`src/rtl/gemm_pkg.sv`:
```
`default_nettype none
// ============================================================================
//  Module      : gemm_pkg
//  Description : Shared definitions for the GEMM datapath: default operand
//                width and array edge length, the feeder state encoding, the
//                16-bit count type and a saturating increment helper.
//  Revision    : 1.0 - initial release
// ============================================================================
package gemm_pkg;

    localparam int GEMM_DATA_WIDTH = 8;
    localparam int GEMM_N          = 4;

    typedef enum logic [1:0] {
        ST_IDLE   = 2'd0,
        ST_STREAM = 2'd1,
        ST_FLUSH  = 2'd2
    } feeder_state_e;

    typedef logic [15:0] count_t;

    localparam count_t COUNT_MAX = 16'hFFFF;

    function automatic count_t sat_inc(input count_t v);
        return (v == COUNT_MAX) ? v : v + 16'd1;
    endfunction

endpackage
`default_nettype wire

```
`src/rtl/skew_delay_line.sv`:
```
`default_nettype none
// ============================================================================
//  Module      : skew_delay_line
//  Description : DEPTH-stage shift register used to skew one systolic lane.
//                Output is the input delayed by exactly DEPTH clocks.
//  Ports       : clk      - clock
//                reset_n  - asynchronous active-low clear of every stage
//                i_data   - lane value entering the line
//                o_data   - lane value leaving the line
//  Revision    : 1.0 - initial release
// ============================================================================
module skew_delay_line #(
    parameter int WIDTH = 8,
    parameter int DEPTH = 1
) (
    input  logic             clk,
    input  logic             reset_n,
    input  logic [WIDTH-1:0] i_data,
    output logic [WIDTH-1:0] o_data
);

    logic [WIDTH-1:0] r_stage [DEPTH];

    always_ff @(posedge clk or negedge reset_n) begin
        if (!reset_n) begin
            for (int i = 0; i < DEPTH; i++) begin
                r_stage[i] <= '0;
            end
        end else begin
            r_stage[0] <= i_data;
            for (int i = 1; i < DEPTH; i++) begin
                r_stage[i] <= r_stage[i-1];
            end
        end
    end

    assign o_data = r_stage[DEPTH-1];

endmodule
`default_nettype wire

```
`src/rtl/systolic_feeder.sv`:
```
`default_nettype none
// ============================================================================
//  Module      : systolic_feeder
//  Description : Accepts a tile of k_len operand vectors and drives them into
//                a systolic array edge with a diagonal skew: lane i of a
//                vector accepted at cycle t appears on edge_out during cycle
//                t+1+i. Bubbles and idle slots carry zero. done pulses when
//                the last lane of the last vector is on edge_out.
//  Ports       : clk, reset_n (async, active-low)
//                start, k_len         - tile request (honoured only in IDLE)
//                in_valid/in_ready    - vector handshake, in_data packed lanes
//                edge_out             - skewed lanes, same packing as in_data
//                busy, done           - status
//                bubble_cnt           - optional, STREAM bubbles (saturating)
//  Config      : `define SYSTOLIC_FEEDER_BUBBLE_CNT_EN adds bubble_cnt.
//  Revision    : 1.0 - initial release
// ============================================================================
module systolic_feeder
    import gemm_pkg::*;
#(
    parameter int DATA_WIDTH = GEMM_DATA_WIDTH,
    parameter int N          = GEMM_N
) (
    input  logic                    clk,
    input  logic                    reset_n,
    input  logic                    start,
    input  logic [15:0]             k_len,
    input  logic                    in_valid,
    output logic                    in_ready,
    input  logic [N*DATA_WIDTH-1:0] in_data,
    output logic [N*DATA_WIDTH-1:0] edge_out,
    output logic                    busy,
    output logic                    done
`ifdef SYSTOLIC_FEEDER_BUBBLE_CNT_EN
    ,
    output logic [15:0]             bubble_cnt
`endif
);

    // Flush lasts N cycles; counter must hold 0..N-1.
    localparam int FLUSH_W = (N > 1) ? $clog2(N) : 1;

    feeder_state_e          r_state;
    count_t                 r_remaining;
    logic [FLUSH_W-1:0]     r_flush_cnt;
    logic                   r_zero_done;

    logic                    w_accept;
    logic                    w_flush_done;
    logic [N*DATA_WIDTH-1:0] w_inject;

    // Handshake and status are pure decodes of registered state.
    assign in_ready     = (r_state == ST_STREAM);
    assign busy         = (r_state != ST_IDLE);
    assign w_accept     = in_ready && in_valid;
    assign w_flush_done = (r_state == ST_FLUSH) &&
                          (r_flush_cnt == FLUSH_W'(N-1));
    assign done         = w_flush_done || r_zero_done;

    // Everything not accepted enters the skew pipeline as zero.
    assign w_inject = w_accept ? in_data : '0;

    always_ff @(posedge clk or negedge reset_n) begin
        if (!reset_n) begin
            r_state     <= ST_IDLE;
            r_remaining <= '0;
            r_flush_cnt <= '0;
            r_zero_done <= 1'b0;
        end else begin
            r_zero_done <= 1'b0;
            case (r_state)
                ST_IDLE: begin
                    if (start) begin
                        if (k_len == 16'd0) begin
                            r_zero_done <= 1'b1;
                        end else begin
                            r_state     <= ST_STREAM;
                            r_remaining <= k_len;
                        end
                    end
                end
                ST_STREAM: begin
                    if (w_accept) begin
                        r_remaining <= r_remaining - 16'd1;
                        if (r_remaining == 16'd1) begin
                            r_state     <= ST_FLUSH;
                            r_flush_cnt <= '0;
                        end
                    end
                end
                ST_FLUSH: begin
                    if (w_flush_done) begin
                        r_state <= ST_IDLE;
                    end else begin
                        r_flush_cnt <= r_flush_cnt + FLUSH_W'(1);
                    end
                end
                default: begin
                    r_state <= ST_IDLE;
                end
            endcase
        end
    end

    // Lane i is delayed i+1 cycles to form the diagonal wavefront.
    for (genvar i = 0; i < N; i++) begin : g_lane
        skew_delay_line #(
            .WIDTH (DATA_WIDTH),
            .DEPTH (i + 1)
        ) u_skew (
            .clk     (clk),
            .reset_n (reset_n),
            .i_data  (w_inject[i*DATA_WIDTH +: DATA_WIDTH]),
            .o_data  (edge_out[i*DATA_WIDTH +: DATA_WIDTH])
        );
    end : g_lane

`ifdef SYSTOLIC_FEEDER_BUBBLE_CNT_EN
    count_t r_bubble_cnt;

    always_ff @(posedge clk or negedge reset_n) begin
        if (!reset_n) begin
            r_bubble_cnt <= '0;
        end else if ((r_state == ST_IDLE) && start) begin
            r_bubble_cnt <= '0;
        end else if ((r_state == ST_STREAM) && !in_valid) begin
            r_bubble_cnt <= sat_inc(r_bubble_cnt);
        end
    end

    assign bubble_cnt = r_bubble_cnt;
`endif

endmodule
`default_nettype wire

```
`config.mk`:
```
export PLATFORM = ihp-sg13g2
export DESIGN_NAME = systolic_feeder
export DESIGN_NICKNAME = d
export VERILOG_FILES = /design/src/rtl/gemm_pkg.sv /design/src/rtl/skew_delay_line.sv /design/src/rtl/systolic_feeder.sv
export SDC_FILE = /design/constraint.sdc
export NUM_CORES = 1
export LEC_CHECK = 0
export ABC_AREA = 1
export BUFFER_PORTS_ARGS = -buffer_cell sg13g2_buf_2
export CORE_MARGIN = 25
export CORE_UTILIZATION = 40
export CTS_CLUSTER_DIAMETER = 30
export DETAILED_ROUTE_END_ITERATION = 12
export GPL_TIMING_DRIVEN = 0
export PLACE_DENSITY_LB_ADDON = 0.15
export RECOVER_POWER = 100
export SYNTH_ARGS = -nofsm -noshare
export SYNTH_HDL_FRONTEND = slang
export SYNTH_SLANG_ARGS = --single-unit
```
`constraint.sdc`:
```
create_clock -name clk -period 3.15 [get_ports clk]
set_clock_uncertainty 0.15 [all_clocks]
set_input_delay 0.63 -clock clk [delete_from_list [all_inputs] [get_ports clk]]
set_output_delay 0.63 -clock clk [all_outputs]
set_load 0.02 [all_outputs]
```
`ihp-sg13g2_excerpts/config.mk`:
```
# Some lines of ihp-sg13g2/config.mk
# The design's config.mk overrides what is set with ?=.
export DONT_USE_CELLS += \
sg13g2_lgcp_1 \
sg13g2_sighold \
sg13g2_slgcp_1 \
sg13g2_dfrbp_2
export CORE_MARGIN ?= 17.5
export PLACE_DENSITY ?= 0.65
export MIN_ROUTING_LAYER    ?= Metal2
export MAX_ROUTING_LAYER    ?= Metal5
```
`ihp-sg13g2_excerpts/tech.lef`:
```
# Some lines of ihp-sg13g2/lef/sg13g2_tech.lef
LAYER Metal1
  TYPE ROUTING ;
  DIRECTION HORIZONTAL ;
  PITCH 0.42 ;
  WIDTH 0.16 ;
END Metal1
LAYER Metal2
  TYPE ROUTING ;
  DIRECTION VERTICAL ;
  PITCH 0.48 ;
  WIDTH 0.20 ;
END Metal2
LAYER Metal3
  TYPE ROUTING ;
  DIRECTION HORIZONTAL ;
  PITCH 0.42 ;
  WIDTH 0.20 ;
END Metal3
LAYER Metal4
  TYPE ROUTING ;
  DIRECTION VERTICAL ;
  PITCH 0.48 ;
  WIDTH 0.20 ;
END Metal4
LAYER Metal5
  TYPE ROUTING ;
  DIRECTION HORIZONTAL ;
  PITCH 0.42 ;
  WIDTH 0.20 ;
END Metal5
# Some lines of ihp-sg13g2/lef/sg13g2_stdcell.lef
SITE CoreSite
  CLASS CORE ;
  SIZE 0.48 BY 3.78 ;
END CoreSite
```
`ihp-sg13g2_excerpts/setRC.tcl`:
```
# Some lines of ihp-sg13g2/setRC.tcl
# kohm/um and pF/um, for estimates until the routed wires are extracted.
set_layer_rc -layer Metal2 -resistance 2.53519E-03 -capacitance 1.69121E-04
set_layer_rc -layer Metal3 -resistance 1.54329E-03 -capacitance 1.82832E-04
set_layer_rc -layer Metal4 -resistance 6.31424E-04 -capacitance 1.66454E-04
set_layer_rc -layer Metal5 -resistance 6.84051E-04 -capacitance 8.57431E-05
set_wire_rc -signal -resistance 2.07259E-03 -capacitance 1.73072E-04
set_wire_rc -clock -resistance 2.48603E-03 -capacitance 1.44812E-04
```
`ihp-sg13g2_excerpts/cells.lib`:
```
/* An excerpt, not the whole library; the values are those that the flow read. Cells: for some kinds
   of gate, the type with the most instances after synthesis of run 1. It also covers part of the
   worst setup path after synthesis of run 1. Delay tables are given for some arcs of that path, cut
   to the rows and columns near its slews and loads. Of an arc's conditions, only those that set its
   delay on the path are kept. Other cells, attributes and tables are omitted. */
/* ihp-sg13g2/lib/sg13g2_stdcell_typ_1p20V_25C.lib */
library (sg13g2_stdcell_typ_1p20V_25C) {
  delay_model : table_lookup;
  capacitive_load_unit (1,pf);
  leakage_power_unit : "1pW";
  time_unit : "1ns";
  voltage_unit : "1V";
  nom_temperature : 25;
  nom_voltage : 1.2;
  operating_conditions (sg13g2_stdcell_typ_1p20V_25C) {
    process : 1;
    temperature : 25;
    voltage : 1.2;
  }
  lu_table_template (TIMING_DELAY_7x7ds1) {
    variable_1 : input_net_transition;
    variable_2 : total_output_net_capacitance;
  }
  cell (sg13g2_buf_8) {
    area : 23.5872;
    pin (X) {
      direction : "output";
      function : "A";
      timing () {
        related_pin : "A";
        timing_sense : positive_unate;
        timing_type : combinational;
        cell_rise (TIMING_DELAY_7x7ds1) {
          index_1 ("0.0186, 0.0966");
          index_2 ("0.001, 0.1872, 0.312");
          values ( \
            "0.0558704, 0.128711, 0.172578", \
            "0.0936785, 0.167695, 0.211413" \
          );
        }
      }
    }
    pin (A) {
      direction : "input";
      capacitance : 0.00856578;
    }
  }
  cell (sg13g2_dfrbpq_1) {
    area : 48.9888;
    cell_leakage_power : 510.516;
    pin (Q) {
      direction : "output";
      function : "IQ";
    }
    pin (CLK) {
      direction : "input";
      capacitance : 0.00276968;
    }
    pin (D) {
      direction : "input";
      capacitance : 0.00141962;
    }
    pin (RESET_B) {
      direction : "input";
      capacitance : 0.00508666;
    }
    ff (IQ,IQN) {
      clear : "RESET_B'";
      clocked_on : "CLK";
      next_state : "D";
    }
  }
  cell (sg13g2_nand2_1) {
    area : 7.2576;
    cell_leakage_power : 81.2456;
    pin (Y) {
      direction : "output";
      function : "!(A*B)";
      timing () {
        related_pin : "A";
        timing_sense : negative_unate;
        timing_type : combinational;
        cell_fall (TIMING_DELAY_7x7ds1) {
          index_1 ("0.0186, 0.0966, 0.174");
          index_2 ("0.001, 0.0234");
          values ( \
            "0.0301493, 0.124142", \
            "0.0529312, 0.165599", \
            "0.0657727, 0.201198" \
          );
        }
      }
    }
    pin (A) {
      direction : "input";
      capacitance : 0.00288593;
    }
    pin (B) {
      direction : "input";
      capacitance : 0.00297812;
    }
  }
  cell (sg13g2_nand2b_2) {
    area : 14.5152;
    pin (Y) {
      direction : "output";
      function : "!(!A_N*B)";
      timing () {
        related_pin : "B";
        timing_sense : negative_unate;
        timing_type : combinational;
        cell_rise (TIMING_DELAY_7x7ds1) {
          index_1 ("0.0186, 0.0966");
          index_2 ("0.001, 0.0468, 0.078");
          values ( \
            "0.0202435, 0.0865096, 0.129812", \
            "0.0386663, 0.129232, 0.174052" \
          );
        }
      }
    }
    pin (A_N) {
      direction : "input";
      capacitance : 0.00219968;
    }
    pin (B) {
      direction : "input";
      capacitance : 0.00561566;
    }
  }
  cell (sg13g2_nor2b_1) {
    area : 9.072;
    cell_leakage_power : 130.258;
    pin (Y) {
      direction : "output";
      function : "!(A+!B_N)";
    }
    pin (A) {
      direction : "input";
      capacitance : 0.00292348;
    }
    pin (B_N) {
      direction : "input";
      capacitance : 0.00226593;
    }
  }
  cell (sg13g2_nor2b_2) {
    area : 12.7008;
    pin (Y) {
      direction : "output";
      function : "!(A+!B_N)";
      timing () {
        related_pin : "B_N";
        timing_sense : positive_unate;
        timing_type : combinational;
        cell_rise (TIMING_DELAY_7x7ds1) {
          index_1 ("0.0186, 0.0966, 0.174");
          index_2 ("0.001, 0.0468");
          values ( \
            "0.0785573, 0.213982", \
            "0.116584, 0.252127", \
            "0.14183, 0.278166" \
          );
        }
      }
    }
    pin (A) {
      direction : "input";
      capacitance : 0.00567165;
    }
    pin (B_N) {
      direction : "input";
      capacitance : 0.00268047;
    }
  }
  cell (sg13g2_o21ai_1) {
    area : 9.072;
    pin (Y) {
      direction : "output";
      function : "!((A1+A2)*B1)";
      timing () {
        related_pin : "B1";
        timing_sense : negative_unate;
        timing_type : combinational;
        when : "(!A1 * A2)";
        cell_rise (TIMING_DELAY_7x7ds1) {
          index_1 ("0.0186, 0.0966, 0.174");
          index_2 ("0.001, 0.0234");
          values ( \
            "0.0262113, 0.103863", \
            "0.049992, 0.147256", \
            "0.0625123, 0.18345" \
          );
        }
      }
    }
    pin (A1) {
      direction : "input";
      capacitance : 0.00337155;
    }
    pin (A2) {
      direction : "input";
      capacitance : 0.0033406;
    }
    pin (B1) {
      direction : "input";
      capacitance : 0.00320963;
    }
  }
}
```
* Word-level counts from Yosys, hierarchy flattened
Cells that the tools add are included. W data, S select, Z words.
Word-level totals: bits in registers 101, latch bits 0, bits in writable memories 0, memory bits (read-only) 0, input bits 52, logic and storage cells 55, memories 0
Operators by class: $add $sub $neg 2, multiply operators 0, divide/modulo/power cells 0, order comparisons 0, equality and inequality tests 10, shift operators 0, muxes and demuxes 18, bitwise logic cells 0, reduce and logical (&&, ||, !) cells 11
Operators with widths (number):
- $mux W16 | 3
- $mux W32 | 1
- $pmux W16 S2 | 1
- $eq A16 B1 Y1 const B | 1
- $logic_not A16 Y1 | 1
- $mux W2 | 8
- $sub A16 B1 Y16 const B | 1
- $ne A2 B2 Y1 const B | 4
- $reduce_and A4 Y1 | 2
- $pmux W2 S3 | 1
- $reduce_bool A2 Y1 | 3
- $reduce_and A5 Y1 | 1
- $eq A2 B2 Y1 const B | 2
- $ne A2 B1 Y1 const B | 2
- $pmux W2 S2 | 1
- $mux W1 | 3
- $add A2 B1 Y2 const B | 1
- $eq A2 B1 Y1 const B | 1
- $logic_and A1 B1 Y1 | 2
- $logic_not A2 Y1 | 1
- $logic_or A1 B1 Y1 | 1

* Depth between registers and ports, before layout
Gate-level depths: netlist of run 1.
depth after elaboration 4, mapped depth 9, gate-level depth less buffers 9

* Modules after synthesis
Synthesis of run 1 repeated with hierarchy kept, for this count alone.
Second synthesis, totals: cell total of the unflattened synthesis 330, area, all modules 6901.9 um^2
By module, submodules not included:
- systolic_feeder | instances 1, cells each 226, area an instance 2808.6 um^2, sequential area each 1028.8 um^2
- skew_delay_line at g_lane[3].u_skew | instances 1, cells each 40, area an instance 1625.7 um^2, sequential area each 1567.6 um^2
- skew_delay_line at g_lane[2].u_skew | instances 1, cells each 32, area an instance 1233.8 um^2, sequential area each 1175.7 um^2
- skew_delay_line at g_lane[1].u_skew | instances 1, cells each 24, area an instance 841.9 um^2, sequential area each 783.8 um^2
- skew_delay_line at g_lane[0].u_skew | instances 1, cells each 8, area an instance 391.9 um^2, sequential area each 391.9 um^2

* Worst setup path before layout of run 1
No wires, ideal clock.
path type input port to flip-flop, start input k_len[10], end register r_remaining[0], arrival 1.176 ns, slack 1.697 ns, stages on the path 7, cell sequence nor3_1 > nor2b_2 > nand2_2 > nand2b_2 > buf_8 > nand2_1 > o21ai_1
Between the ends: word-level cells in the longest chain between the ends 3
RTL lines:
- from (decl) | RTL line systolic_feeder.sv:27 | input logic [15:0] k_len,
- $logic_not A16 Y1 | RTL line systolic_feeder.sv:74 | if (k_len == 16'd0) begin
- $ne A2 B2 Y1 (no line)
- $reduce_and A4 Y1 (no line)
- to (signal assigned) | RTL line systolic_feeder.sv:78 | r_remaining <= k_len;
- to (signal assigned) | RTL line systolic_feeder.sv:84 | r_remaining <= r_remaining - 16'd1;
- to (decl) | RTL line systolic_feeder.sv:44 | count_t r_remaining;
No other way between the ends. A chain may end at the register's enable or synchronous reset.

* Worst setup path after layout of run 1
start register r_state[1], end output in_ready
Between the ends: word-level cells in the longest chain between the ends 1
RTL lines:
- from (decl) | RTL line systolic_feeder.sv:43 | feeder_state_e r_state;
- from (signal assigned) | RTL line systolic_feeder.sv:65 | r_state <= ST_IDLE;
- from (signal assigned) | RTL line systolic_feeder.sv:77 | r_state <= ST_STREAM;
- from (signal assigned) | RTL line systolic_feeder.sv:86 | r_state <= ST_FLUSH;
- $eq A2 B1 Y1 | RTL line systolic_feeder.sv:53 | assign in_ready = (r_state == ST_STREAM);
- to (decl) | RTL line systolic_feeder.sv:29 | output logic in_ready,
No other way between the ends.

* Cells and area after synthesis of run 1, for the excerpt's cell types
Instances and area:
- dfrbpq_1 | number 101, total area 4947.9 um^2
- nor2b_1 | number 37, total area 335.7 um^2
- nand2_1 | number 36, total area 261.3 um^2
- o21ai_1 | number 16, total area 145.2 um^2
- nand2b_2 | number 3, total area 43.5 um^2
- nor2b_2 | number 2, total area 25.4 um^2
- buf_8 | number 1, total area 23.6 um^2
- types not in the excerpt (18) | number 135, total area 1104.9 um^2
- total | number 331, total area 6887.4 um^2

* Cell delays on the worst setup path before layout of run 1
No wires, ideal clock.
Start of the path: path type input port to flip-flop, arrival at the input port 0.6300 ns
Arc by arc:
- nor3_1 | pins A to Y, transitions fall to rise, input slew 0.0000 ns, load 0.0027 pF, arc delay 0.0860 ns
- nor2b_2 | pins B_N to Y, transitions rise to rise, input slew 0.0732 ns, load 0.0121 pF, arc delay 0.1381 ns
- nand2_2 | pins B to Y, transitions rise to fall, input slew 0.0763 ns, load 0.0115 pF, arc delay 0.0762 ns
- nand2b_2 | pins B to Y, transitions fall to rise, input slew 0.0551 ns, load 0.0277 pF, arc delay 0.0741 ns
- buf_8 | pins A to X, transitions rise to rise, input slew 0.0743 ns, load 0.0307 pF, arc delay 0.0946 ns
- nand2_1 | pins A to Y, transitions rise to fall, input slew 0.0311 ns, load 0.0031 pF, arc delay 0.0430 ns
- o21ai_1 | pins B1 to Y, transitions fall to rise, input slew 0.0387 ns, load 0.0014 pF, arc delay 0.0338 ns
At the end point: arrival 1.1758 ns, required time 2.8729 ns, slack 1.6971 ns

==> flow_metrics.env, run 1 <==
export IMPL_timing_max_cap_violations=0
export IMPL_finalCritPeriodShare_pct=64.45
export IMPL_root_buffer="buf_4"
export IMPL_start_kind="register"
export IMPL_die_area_sq_um=32840
export IMPL_netlist_instances=331
export IMPL_yosys_top_cells_area="dfrbpq_1 (72%), nor2b_1 (4.9%), nand2_1 (3.8%)"
export IMPL_synth_top_area_share_pct=71.84
export IMPL_portBuffers=86
export IMPL_worstPathCellList="inv_1 -> nand2_2 -> inv_1 -> buf_2 -> buf_1 -> buf_1"
export IMPL_violations="fanout limit"
export IMPL_status="finished, violations left"
export IMPL_dr_pass1_iters=4
export IMPL_hold_path_class="reg2reg"
export IMPL_clk_pin_slew_ns=0.04
export IMPL_drt_initial_drc_count=80
export IMPL_synth_fp_nets=383
export IMPL_cts_sinks=101
export IMPL_drcViolationCount=0
export IMPL_p_leak_uw=0.5704
export IMPL_slew_violations=0
export IMPL_yosys_warnings=1
export IMPL_first_global_vias=2671
export IMPL_grt_pass1_wl_microns=18440
export IMPL_routed_via_density=5.089
export IMPL_syn_area_sq_um=6887
export IMPL_setup_worst_path_end_class="primary output"
export IMPL_period_needed_ns=2.030
export IMPL_postCtsSetupRepairBufs=0
export IMPL_critPathSlowestCell="dfrbpq_1"
export IMPL_fp_dieW_microns=181.2
export IMPL_setup_viol=0
export IMPL_fmax_mhz=492.6
export IMPL_rsz0062_at_grt="no"
export IMPL_required_ns=2.37
export IMPL_slew_headroom_pct=89.46
export IMPL_utilization_pct=48.85
export IMPL_syn2layout_area_growth_pct=19.02
export IMPL_timing_rr_start="r_state[0]"
export IMPL_initial_utilization_pct=41.05
export IMPL_startpoint="r_state[1]"
export IMPL_finalWirelength_microns=11870
export IMPL_cts_htree_levels=4
export IMPL_crit_type="reg2out"
export IMPL_dp_hpwl_microns=9340
export IMPL_worst_pin_slew_ns=0.2643
export IMPL_peakVddDrop_v=0.003812
export IMPL_r2r_end="r_remaining[9]"
export IMPL_syn_avg_cell_area_sq_um=20.81
export IMPL_cts_made_buffers=17
export IMPL_ys_types=25
export IMPL_powerDensity_nw_per_um2=347.5
export IMPL_row_count=34
export IMPL_hold_buffers=0
export IMPL_clk_latency_ns=0.33
export IMPL_synth_largest_area_cell="dfrbpq_1"
export IMPL_ctsLongestPathBuffers=2
export IMPL_nets=514
export IMPL_drive_gt1_share_pct=17.20
export IMPL_ant_nets=0
export IMPL_grt_max_degree=17
export IMPL_ys_ff_latch=101
export IMPL_rrSetupSlack_ns=1.52
export IMPL_setup_worst_path_end="in_ready"
export IMPL_hold_viol=0
export IMPL_overflow=0
export IMPL_reg2reg_depth=8
export IMPL_cp_max_fo=8
export IMPL_n_tap_cell=0
export IMPL_cts_tree="done"
export IMPL_num_vias=2397
export IMPL_die_y_microns=181.2
export IMPL_wl_per_cell_microns=25.20
export IMPL_cts_resized_gates=0
export IMPL_finalWeightedCongestion=0.5006
export IMPL_pin_count=87
export IMPL_cp_arrival_ns=1.25
export IMPL_antenna_found_initial=0
export IMPL_grt_usage_pct=5.088
export IMPL_coreArea_sq_um=16780
export IMPL_yosysSeqAreaShare_pct=71.84
export IMPL_diodes=0
export IMPL_max_stage_delay_ns=0.21
export IMPL_drv_fanout=1
export IMPL_fin_setup_tns_ns=0
-- flip-flops by register name, indices dropped and copies added (netlist names) --
signal                 count
r_zero_done                1
r_remaining               16
r_state                    2
r_flush_cnt                2
g_lane.u_skew.o_data      32
g_lane.u_skew.r_stage     48
-- area by class of cell --
class | instances | area (sq um)
plain buffers | 32 | 250.4
clock buffers | 17 | 391.9
clock inverters | 11 | 59.88
fillers | 1004 | 8582
inverters | 19 | 103.4
multi-input cells | 179 | 1540
flip-flops and latches | 101 | 4948
repair buffers | 112 | 903.6
-- logic make-up (layout without fill, tap and decap cells) --
group,Yosys count,in the layout,share of synthesized area [%]
AOI/OAI and AO/OA,34,34,4.662
buffers and inverters,51,191,5.374
DFF,101,101,71.84
and+or+nand+nor,145,145,18.12
-- layer usage --
metal	wire length, microns	up-vias	global-route usage (%)
Metal3	5057	23	8.042
Metal2	6637	994	12.77
Metal4	176	0	0.06711
Metal5	0	-	0
Metal1	-	1380	-
-- power breakdown --
part	switching (uW)	internal [uW]	total, uW
Combinational	120	102	222
Sequential	43.3	1880	1920
Clock	309	393	703
Total	473	2380	2850
-- worst min-delay path by stage --
stage / start / endpoint / slack [ns] / cells after the start
floorplan: g_lane[1].u_skew.r_stage[8] / g_lane[1].u_skew.o_data[0] / 0.03 / 0
global placement: g_lane[1].u_skew.r_stage[15] / g_lane[1].u_skew.o_data[7] / 0.03 / 0
detailed placement: g_lane[1].u_skew.r_stage[9] / g_lane[1].u_skew.o_data[1] / 0.03 / 0
CTS: g_lane[2].u_skew.r_stage[17] / g_lane[2].u_skew.r_stage[9] / 0.04 / 0
global route: g_lane[3].u_skew.r_stage[24] / g_lane[3].u_skew.r_stage[16] / 0.04 / 0
finish: g_lane[2].u_skew.r_stage[17] / g_lane[2].u_skew.r_stage[9] / 0.04 / 0
-- synth_stat cells (all sizes together) --
| master | number |
|---|---|
| nor2 | 42 |
| nand3b | 1 |
| nor4 | 3 |
| dfrbpq | 101 |
| o21ai | 16 |
| nor3 | 3 |
| and3 | 1 |
| a21oi | 15 |
| nand4 | 1 |
| nor2b | 39 |
| nand2 | 40 |
| inv | 19 |
| a21o | 1 |
| a22oi | 2 |
| nand2b | 8 |
| nand3 | 7 |
| buf | 32 |
-- critical path, delay by kind of cell (launching register included) --
kind	cells	cell delay, ns
DFF	1	0.21
buffers and inverters	5	0.62
and+or+nand+nor	1	0.09
-- stage by stage --
| stage | instance area [sq um] | setup WS [ns] | total power [uW] | hold WS [ns] | std cells |
|---|---|---|---|---|---|
| after global routing | 8197 | 0.9685 | 2967 | 0.04202 | 471 |
| final | 8197 | 1.120 | 2849 | 0.04248 | 471 |
| after CTS | 8308 | 1.069 | 2888 | 0.03780 | 471 |
| after floorplan | 6887 | 1.697 | 2076 | 0.03358 | 331 |
| after detailed placement | 7856 | 0.9804 | 2173 | 0.03422 | 443 |
| after global placement | 7668 | 0.8615 | 2166 | 0.03372 | 417 |
-- cells in the final DEF, fill, tap and decap left out --
master,count
nand2_2,2
nor3_1,3
nor2b_1,38
inv_1,30
buf_8,16
a21o_1,1
nor4_1,3
nand2b_2,2
a22oi_1,2
nand3b_1,1
dfrbpq_1,101
nor2b_2,1
nand4_1,1
nand3_1,7
buf_1,90
nand2_1,38
nor2_1,36
buf_4,2
buf_2,52
o21ai_1,16
a21oi_1,15
and3_1,1
nand2b_1,6
nor2_2,6
dlygate4sd2_1,1
Power figures use the tool's default switching activity.
==> run 2: changes to the inputs <==
ABC_AREA = 0   (was 1)
clock period = 1.7 ns   (was 3.15 ns; I/O delays follow)
==> run 2 against run 1 <==
Against the previous run: the run still ends with fanout limit unresolved; final cell count rose by 1.3%; core utilization increased by 4.9 points; sequential power increased by 86%; non-clock buffer count is 41 higher; routed wire length is 5.6% higher; synthesized area is 2.1% lower; worst setup slack got worse by 1.0 ns; critical endpoint unchanged.
==> flow_metrics.env, run 2 <==
export IMPL_status="finished, violations left"
export IMPL_violations="fanout limit"
export IMPL_final_common_cell="dfrbpq_1"
export IMPL_ys_flop_type="dfrbpq_1"
export IMPL_antenna_found_initial=0
export IMPL_syn_avg_cell_area_sq_um=22.49
export IMPL_peakVddDrop_v=0.005665
export IMPL_portBuffers=86
export IMPL_drt_initial_drc_count=139
export IMPL_ctsLongestPathBuffers=2
export IMPL_hold_path_endpoint="r_zero_done"
export IMPL_ant_nets=0
export IMPL_finalWirelength_microns=12530
export IMPL_grt_pass1_wl_microns=18950
export IMPL_cts_tree="done"
export IMPL_yosys_top_cells_area="dfrbpq_1 (73%), and2_1 (5.4%), o21ai_1 (4.3%)"
export IMPL_dr_pass1_iters=4
export IMPL_crit_type="reg2out"
export IMPL_fp_dieW_microns=179.9
export IMPL_grt_usage_pct=5.395
export IMPL_rsz0062_at_grt="no"
export IMPL_setup_viol=0
export IMPL_synth_fp_nets=352
export IMPL_cp_max_fo=8
export IMPL_hold_slack_ns=0.02518
export IMPL_cts_made_buffers=17
export IMPL_dp_hpwl_microns=9164
export IMPL_finalWeightedCongestion=0.5072
export IMPL_root_buffer="buf_4"
export IMPL_start_kind="register"
export IMPL_regMostFlops="g_lane.u_skew.r_stage"
export IMPL_fmax_mhz=631.7
export IMPL_required_ns=1.21
export IMPL_pin_count=87
export IMPL_worst_pin_slew_ns=0.3732
export IMPL_reg2reg_depth=5
export IMPL_powerDensity_nw_per_um2=606.0
export IMPL_row_count=33
export IMPL_hold_path_class="in2reg"
export IMPL_first_global_vias=2691
export IMPL_cts_sinks=101
export IMPL_setup_worst_path_end_class="primary output"
export IMPL_grt_max_degree=17
export IMPL_worstHoldStart="start"
export IMPL_yosysMostFrequentCell="dfrbpq_1"
export IMPL_timing_max_cap_violations=0
export IMPL_die_area_sq_um=32350
export IMPL_routed_via_density=5.321
export IMPL_r2r_end="r_flush_cnt[0]"
export IMPL_cp_arrival_ns=1.09
export IMPL_yosysSeqAreaShare_pct=73.35
export IMPL_fin_area_sq_um=8653
export IMPL_hold_viol=0
export IMPL_syn2layout_area_growth_pct=28.27
export IMPL_clk_pin_slew_ns=0.04
export IMPL_ys_types=23
export IMPL_layout_common_cells="dfrbpq_1 (101), buf_1 (96), buf_2 (57)"
export IMPL_grt_use_metal4_pct=0.3675
export IMPL_grt_busiest_layer="Metal2"
export IMPL_timing_rr_start="r_remaining[10]"
export IMPL_slew_headroom_pct=85.12
export IMPL_ys_ff_latch=101
export IMPL_hold_depth=2
export IMPL_num_vias=2538
export IMPL_nets=520
export IMPL_synth_largest_area_cell="dfrbpq_1"
export IMPL_period_needed_ns=1.583
export IMPL_use_metal3_pct=7.937
export IMPL_p_leak_uw=0.5263
export IMPL_synth_top_area_share_pct=73.35
export IMPL_drcViolationCount=0
export IMPL_initial_utilization_pct=41.88
export IMPL_die_y_microns=179.9
export IMPL_filler_cell_count=858
export IMPL_wl_per_cell_microns=26.27
export IMPL_syn_area_sq_um=6746
export IMPL_drv_fanout=1
export IMPL_rrSetupSlack_ns=0.13
export IMPL_drive_gt1_share_pct=16.35
export IMPL_n_tap_cell=0
export IMPL_dpl_cell_area_sq_um=7744
export IMPL_coreArea_sq_um=16110
export IMPL_power_uw=5244
export IMPL_overflow=0
export IMPL_metal2_usage_pct=14.02
export IMPL_netlist_instances=300
export IMPL_largest_reg_flops=48
export IMPL_finalCritPeriodShare_pct=93.13
export IMPL_diodes=0
export IMPL_synth_commonest_cells="dfrbpq_1 (101), and2_1 (40), o21ai_1 (32), buf_1 (30), a21oi_1 (17)"
export IMPL_yosys_warnings=1
export IMPL_slew_violations=0
export IMPL_clk_latency_ns=0.33
export IMPL_cts_htree_levels=4
[run 2: changes by cell type after synthesis, moves of 4 or more]
| cell | change |
|---|---|
| o21ai_1 | +16 |
| nor2_1 | -26 |
| nor2_2 | -8 |
| a22oi_1 | +7 |
| nand2_2 | -4 |
| nand2_1 | -27 |
| and2_1 | +40 |
| inv_1 | -10 |
| a21o_1 | +4 |
| nor2b_1 | -36 |
| buf_2 | +4 |
| or4_1 | +4 |
[run 2: worst max-delay path, stage by stage (launching register included)]
cell      delay, ns
dfrbpq_1       0.18
buf_1          0.08
buf_2          0.12
nand2b_1       0.14
inv_2          0.11
buf_2          0.13
[run 2: per-stage QoR]
stage / util [%] / std cells / worst slack, ns / TNS (ns)
2_1_floorplan: - / 300 / 0.3196 / 0
3_3_place_gp: 46.73 / 386 / -0.2698 / -24.43
3_5_place_dp: 48.08 / 416 / -0.07130 / -0.3912
4_1_cts: 54.24 / 478 / 0.02828 / 0
5_1_grt: 53.72 / 477 / 0.004236 / 0
6_report: 53.72 / 477 / 0.1168 / 0
[run 2: worst max path at each step]
stage,cells past startpoint,endpoint,from
floorplan,7,r_remaining[14],k_len[13]
global placement,1,g_lane[3].u_skew.o_data[3],reset_n
detailed placement,9,r_remaining[5],k_len[13]
CTS,6,in_ready,r_state[1]
global route,5,r_flush_cnt[0],r_remaining[10]
finish,5,in_ready,r_state[1]
[run 2: layout make-up]
class | count | area, sq um | share of cell area (%)
multi-input cells | 154 | 1466 | 16.94
clock inverters | 11 | 59.88 | 0.6920
flip-flops and latches | 101 | 4948 | 57.18
repair buffers | 150 | 1475 | 17.05
clock buffers | 17 | 391.9 | 4.529
inverters | 9 | 50.80 | 0.5871
plain buffers | 35 | 261.3 | 3.020
[run 2: what timing repair did]
item                                    CTS  global route
endpoints found under the hold margin    32             0
setup buffers                             2             0
hold buffers                             32             0
endpoints found under the setup margin    1             1
gates resized for setup                   2             2
pin swaps                                 0             0
[run 2: metal layers]
metal   share of wire [%]  wire length, microns
Metal2                 57                  7095
Metal3                 41                  5139
Metal4                2.4                   297
Metal5                  0                     0
[run 2: cells by family after synthesis]
logic type | synth area share, %
compound gates | 9.194
buf+inv | 4.761
flops | 73.35
simple gates | 12.70
[run 2: power by group]
| group | switching (uW) | internal [uW] | total (uW) |
|---|---|---|---|
| clock network | 574 | 729 | 1300 |
| logic | 200 | 174 | 375 |
| registers | 93.9 | 3470 | 3570 |
| total | 868 | 4370 | 5240 |
==> run 3: changes to the inputs <==
MAX_ROUTING_LAYER = Metal4   (was default)
==> run 3 against run 2 <==
Against the previous run: register-to-register slack about the same; largest cell class unchanged; non-clock buffer count unchanged; largest power group unchanged; design area increased by 0.13%; first-iteration DRC count increased by 0.72%; the run still ends with fanout limit unresolved; final cell count unchanged; worst setup slack improved by 0.0086 ns; critical path depth unchanged; total power increased by 0.14%; flip-flop and latch count unchanged; global-route usage increased by 2.1 points; routed wire length decreased by 0.13%; die area unchanged.
==> flow_metrics.env, run 3 (synthesized netlist as in run 2, its figures left out) <==
export IMPL_ant_nets=0
export IMPL_portBuffers=86
export IMPL_antenna_found_initial=0
export IMPL_timing_max_cap_violations=0
export IMPL_clk_pin_slew_ns=0.04
export IMPL_status="finished, violations left"
export IMPL_nets=520
export IMPL_dpl_cell_area_sq_um=7744
export IMPL_pre_cts_ws_ns=-0.07130
export IMPL_routed_via_density=5.279
export IMPL_coreArea_sq_um=16110
export IMPL_wl_metal3_microns=5112
export IMPL_cp_arrival_ns=1.08
export IMPL_filler_cell_count=856
export IMPL_cts_sinks=101
export IMPL_root_buffer="buf_4"
export IMPL_slew_violations=0
export IMPL_powerDensity_nw_per_um2=606.1
export IMPL_hold_viol=0
export IMPL_violations="fanout limit"
export IMPL_worstPathCellList="buf_1 -> buf_2 -> nand2b_1 -> inv_2 -> buf_2"
export IMPL_dr_pass1_iters=4
export IMPL_finalWeightedCongestion=0.6264
export IMPL_power_uw=5251
export IMPL_path_common_cell="buf_2"
export IMPL_wl_per_cell_microns=26.24
export IMPL_multi_input_area_sq_um=1477
export IMPL_row_count=33
export IMPL_wl_metal2_microns=7068
export IMPL_cts_made_buffers=17
export IMPL_n_tap_cell=0
export IMPL_critPathSlowestCell="dfrbpq_1"
export IMPL_fmax_mhz=635.1
export IMPL_period_needed_ns=1.575
export IMPL_largest_reg_flops=48
export IMPL_num_vias=2518
export IMPL_cts_tree="done"
export IMPL_die_y_microns=179.9
export IMPL_setup_slack_ns=0.1254
export IMPL_dr_wl_metal4_microns=335
export IMPL_drcViolationCount=0
export IMPL_regMostFlops="g_lane.u_skew.r_stage"
export IMPL_drv_fanout=1
export IMPL_die_area_sq_um=32350
export IMPL_ctsLongestPathBuffers=2
export IMPL_diodes=0
export IMPL_grt_pass1_wl_microns=19000
export IMPL_worst_pin_slew_ns=0.3315
export IMPL_fin_setup_tns_ns=0
export IMPL_drive_gt1_share_pct=16.56
export IMPL_finalWirelength_microns=12520
export IMPL_crit_type="reg2out"
export IMPL_drt_initial_drc_count=140
export IMPL_peakVddDrop_v=0.005701
export IMPL_pin_count=87
export IMPL_required_ns=1.21
export IMPL_dp_hpwl_microns=9164
export IMPL_cts_htree_levels=4
export IMPL_setup_worst_path_end_class="primary output"
export IMPL_p_leak_uw=0.5260
export IMPL_initial_utilization_pct=41.88
export IMPL_overflow=0
export IMPL_rsz0062_at_grt="no"
export IMPL_start_kind="register"
export IMPL_regArea_sq_um=4948
export IMPL_grt_max_degree=17
export IMPL_hold_path_class="in2reg"
export IMPL_grt_usage_pct=7.473
export IMPL_syn2layout_area_growth_pct=28.43
export IMPL_layout_common_cells="dfrbpq_1 (101), buf_1 (96), buf_2 (57)"
export IMPL_slew_headroom_pct=86.78
export IMPL_fin_area_sq_um=8664
export IMPL_setup_viol=0
export IMPL_max_stage_delay_ns=0.18
export IMPL_first_global_vias=2702
export IMPL_finalCritPeriodShare_pct=92.62
export IMPL_final_common_cell="dfrbpq_1"
export IMPL_cp_max_fo=8
export IMPL_fp_dieW_microns=179.9
export IMPL_top_layer="Metal4"
export IMPL_clk_latency_ns=0.33
-- run 3: cell count changes in the layout (fill, tap and decap cells not counted) --
| cell | before | now |
|---|---|---|
| nor4_1 | 4 | 3 |
| nor4_2 | 1 | 2 |
-- run 3: timing repair --
action / in CTS / in global routing
hold endpoints to repair: 32 / 0
gates cloned: 0 / 0
endpoints found under the setup margin: 1 / 1
hold buffers: 32 / 0
resized for setup: 2 / 2
setup buffers: 2 / 0
-- run 3: stage by stage --
| stage | hold WS [ns] | cells | util [%] |
|---|---|---|---|
| after global placement | 0.03384 | 386 | 46.73 |
| after floorplan | 0.03358 | 300 | - |
| after detailed placement | 0.03422 | 416 | 48.08 |
| final | 0.02470 | 477 | 53.79 |
| after CTS | 0.004160 | 478 | 54.24 |
| after global routing | 0.004021 | 477 | 53.79 |
-- run 3: final cells by class --
cell class / instances / share of cell area, %
flip-flops and latches: 101 / 57.11
repair buffers: 150 / 17.03
multi-input cells: 154 / 17.05
plain buffers: 35 / 3.016
inverters: 9 / 0.5864
clock inverters: 11 / 0.6911
clock buffers: 17 / 4.524
-- run 3: where the power goes --
group	internal, uW	switching, uW	total (uW)
logic	175	202	377
registers	3470	95.3	3570
clock network	729	578	1310
total	4380	876	5250
-- run 3: metal layers --
metal,global-route usage [%],up-vias
Metal1,-,1420
Metal2,13.92,1051
Metal3,7.981,47
Metal4,0.3675,0
Metal5,-,-
-- run 3: worst paths after layout --
check,from,end,slack (ns),cells past startpoint
min in group asynchronous,reset_n,g_lane[2].u_skew.r_stage[20],0.37,3
worst min register to register,g_lane[3].u_skew.r_stage[26],g_lane[3].u_skew.r_stage[18],0.04,0
worst max-delay path,r_state[1],in_ready,0.13,5
worst max register to register,r_state[1],r_remaining[14],0.14,9
max in group asynchronous,reset_n,g_lane[3].u_skew.o_data[5],0.58,5
worst min-delay path,start,r_zero_done,0.02,2
-- run 3: worst max-delay path: cells and delay by family, from the launching register on --
kind | cells | cell delay (ns)
buf+inv | 4 | 0.43
flops | 1 | 0.18
simple gates | 1 | 0.14
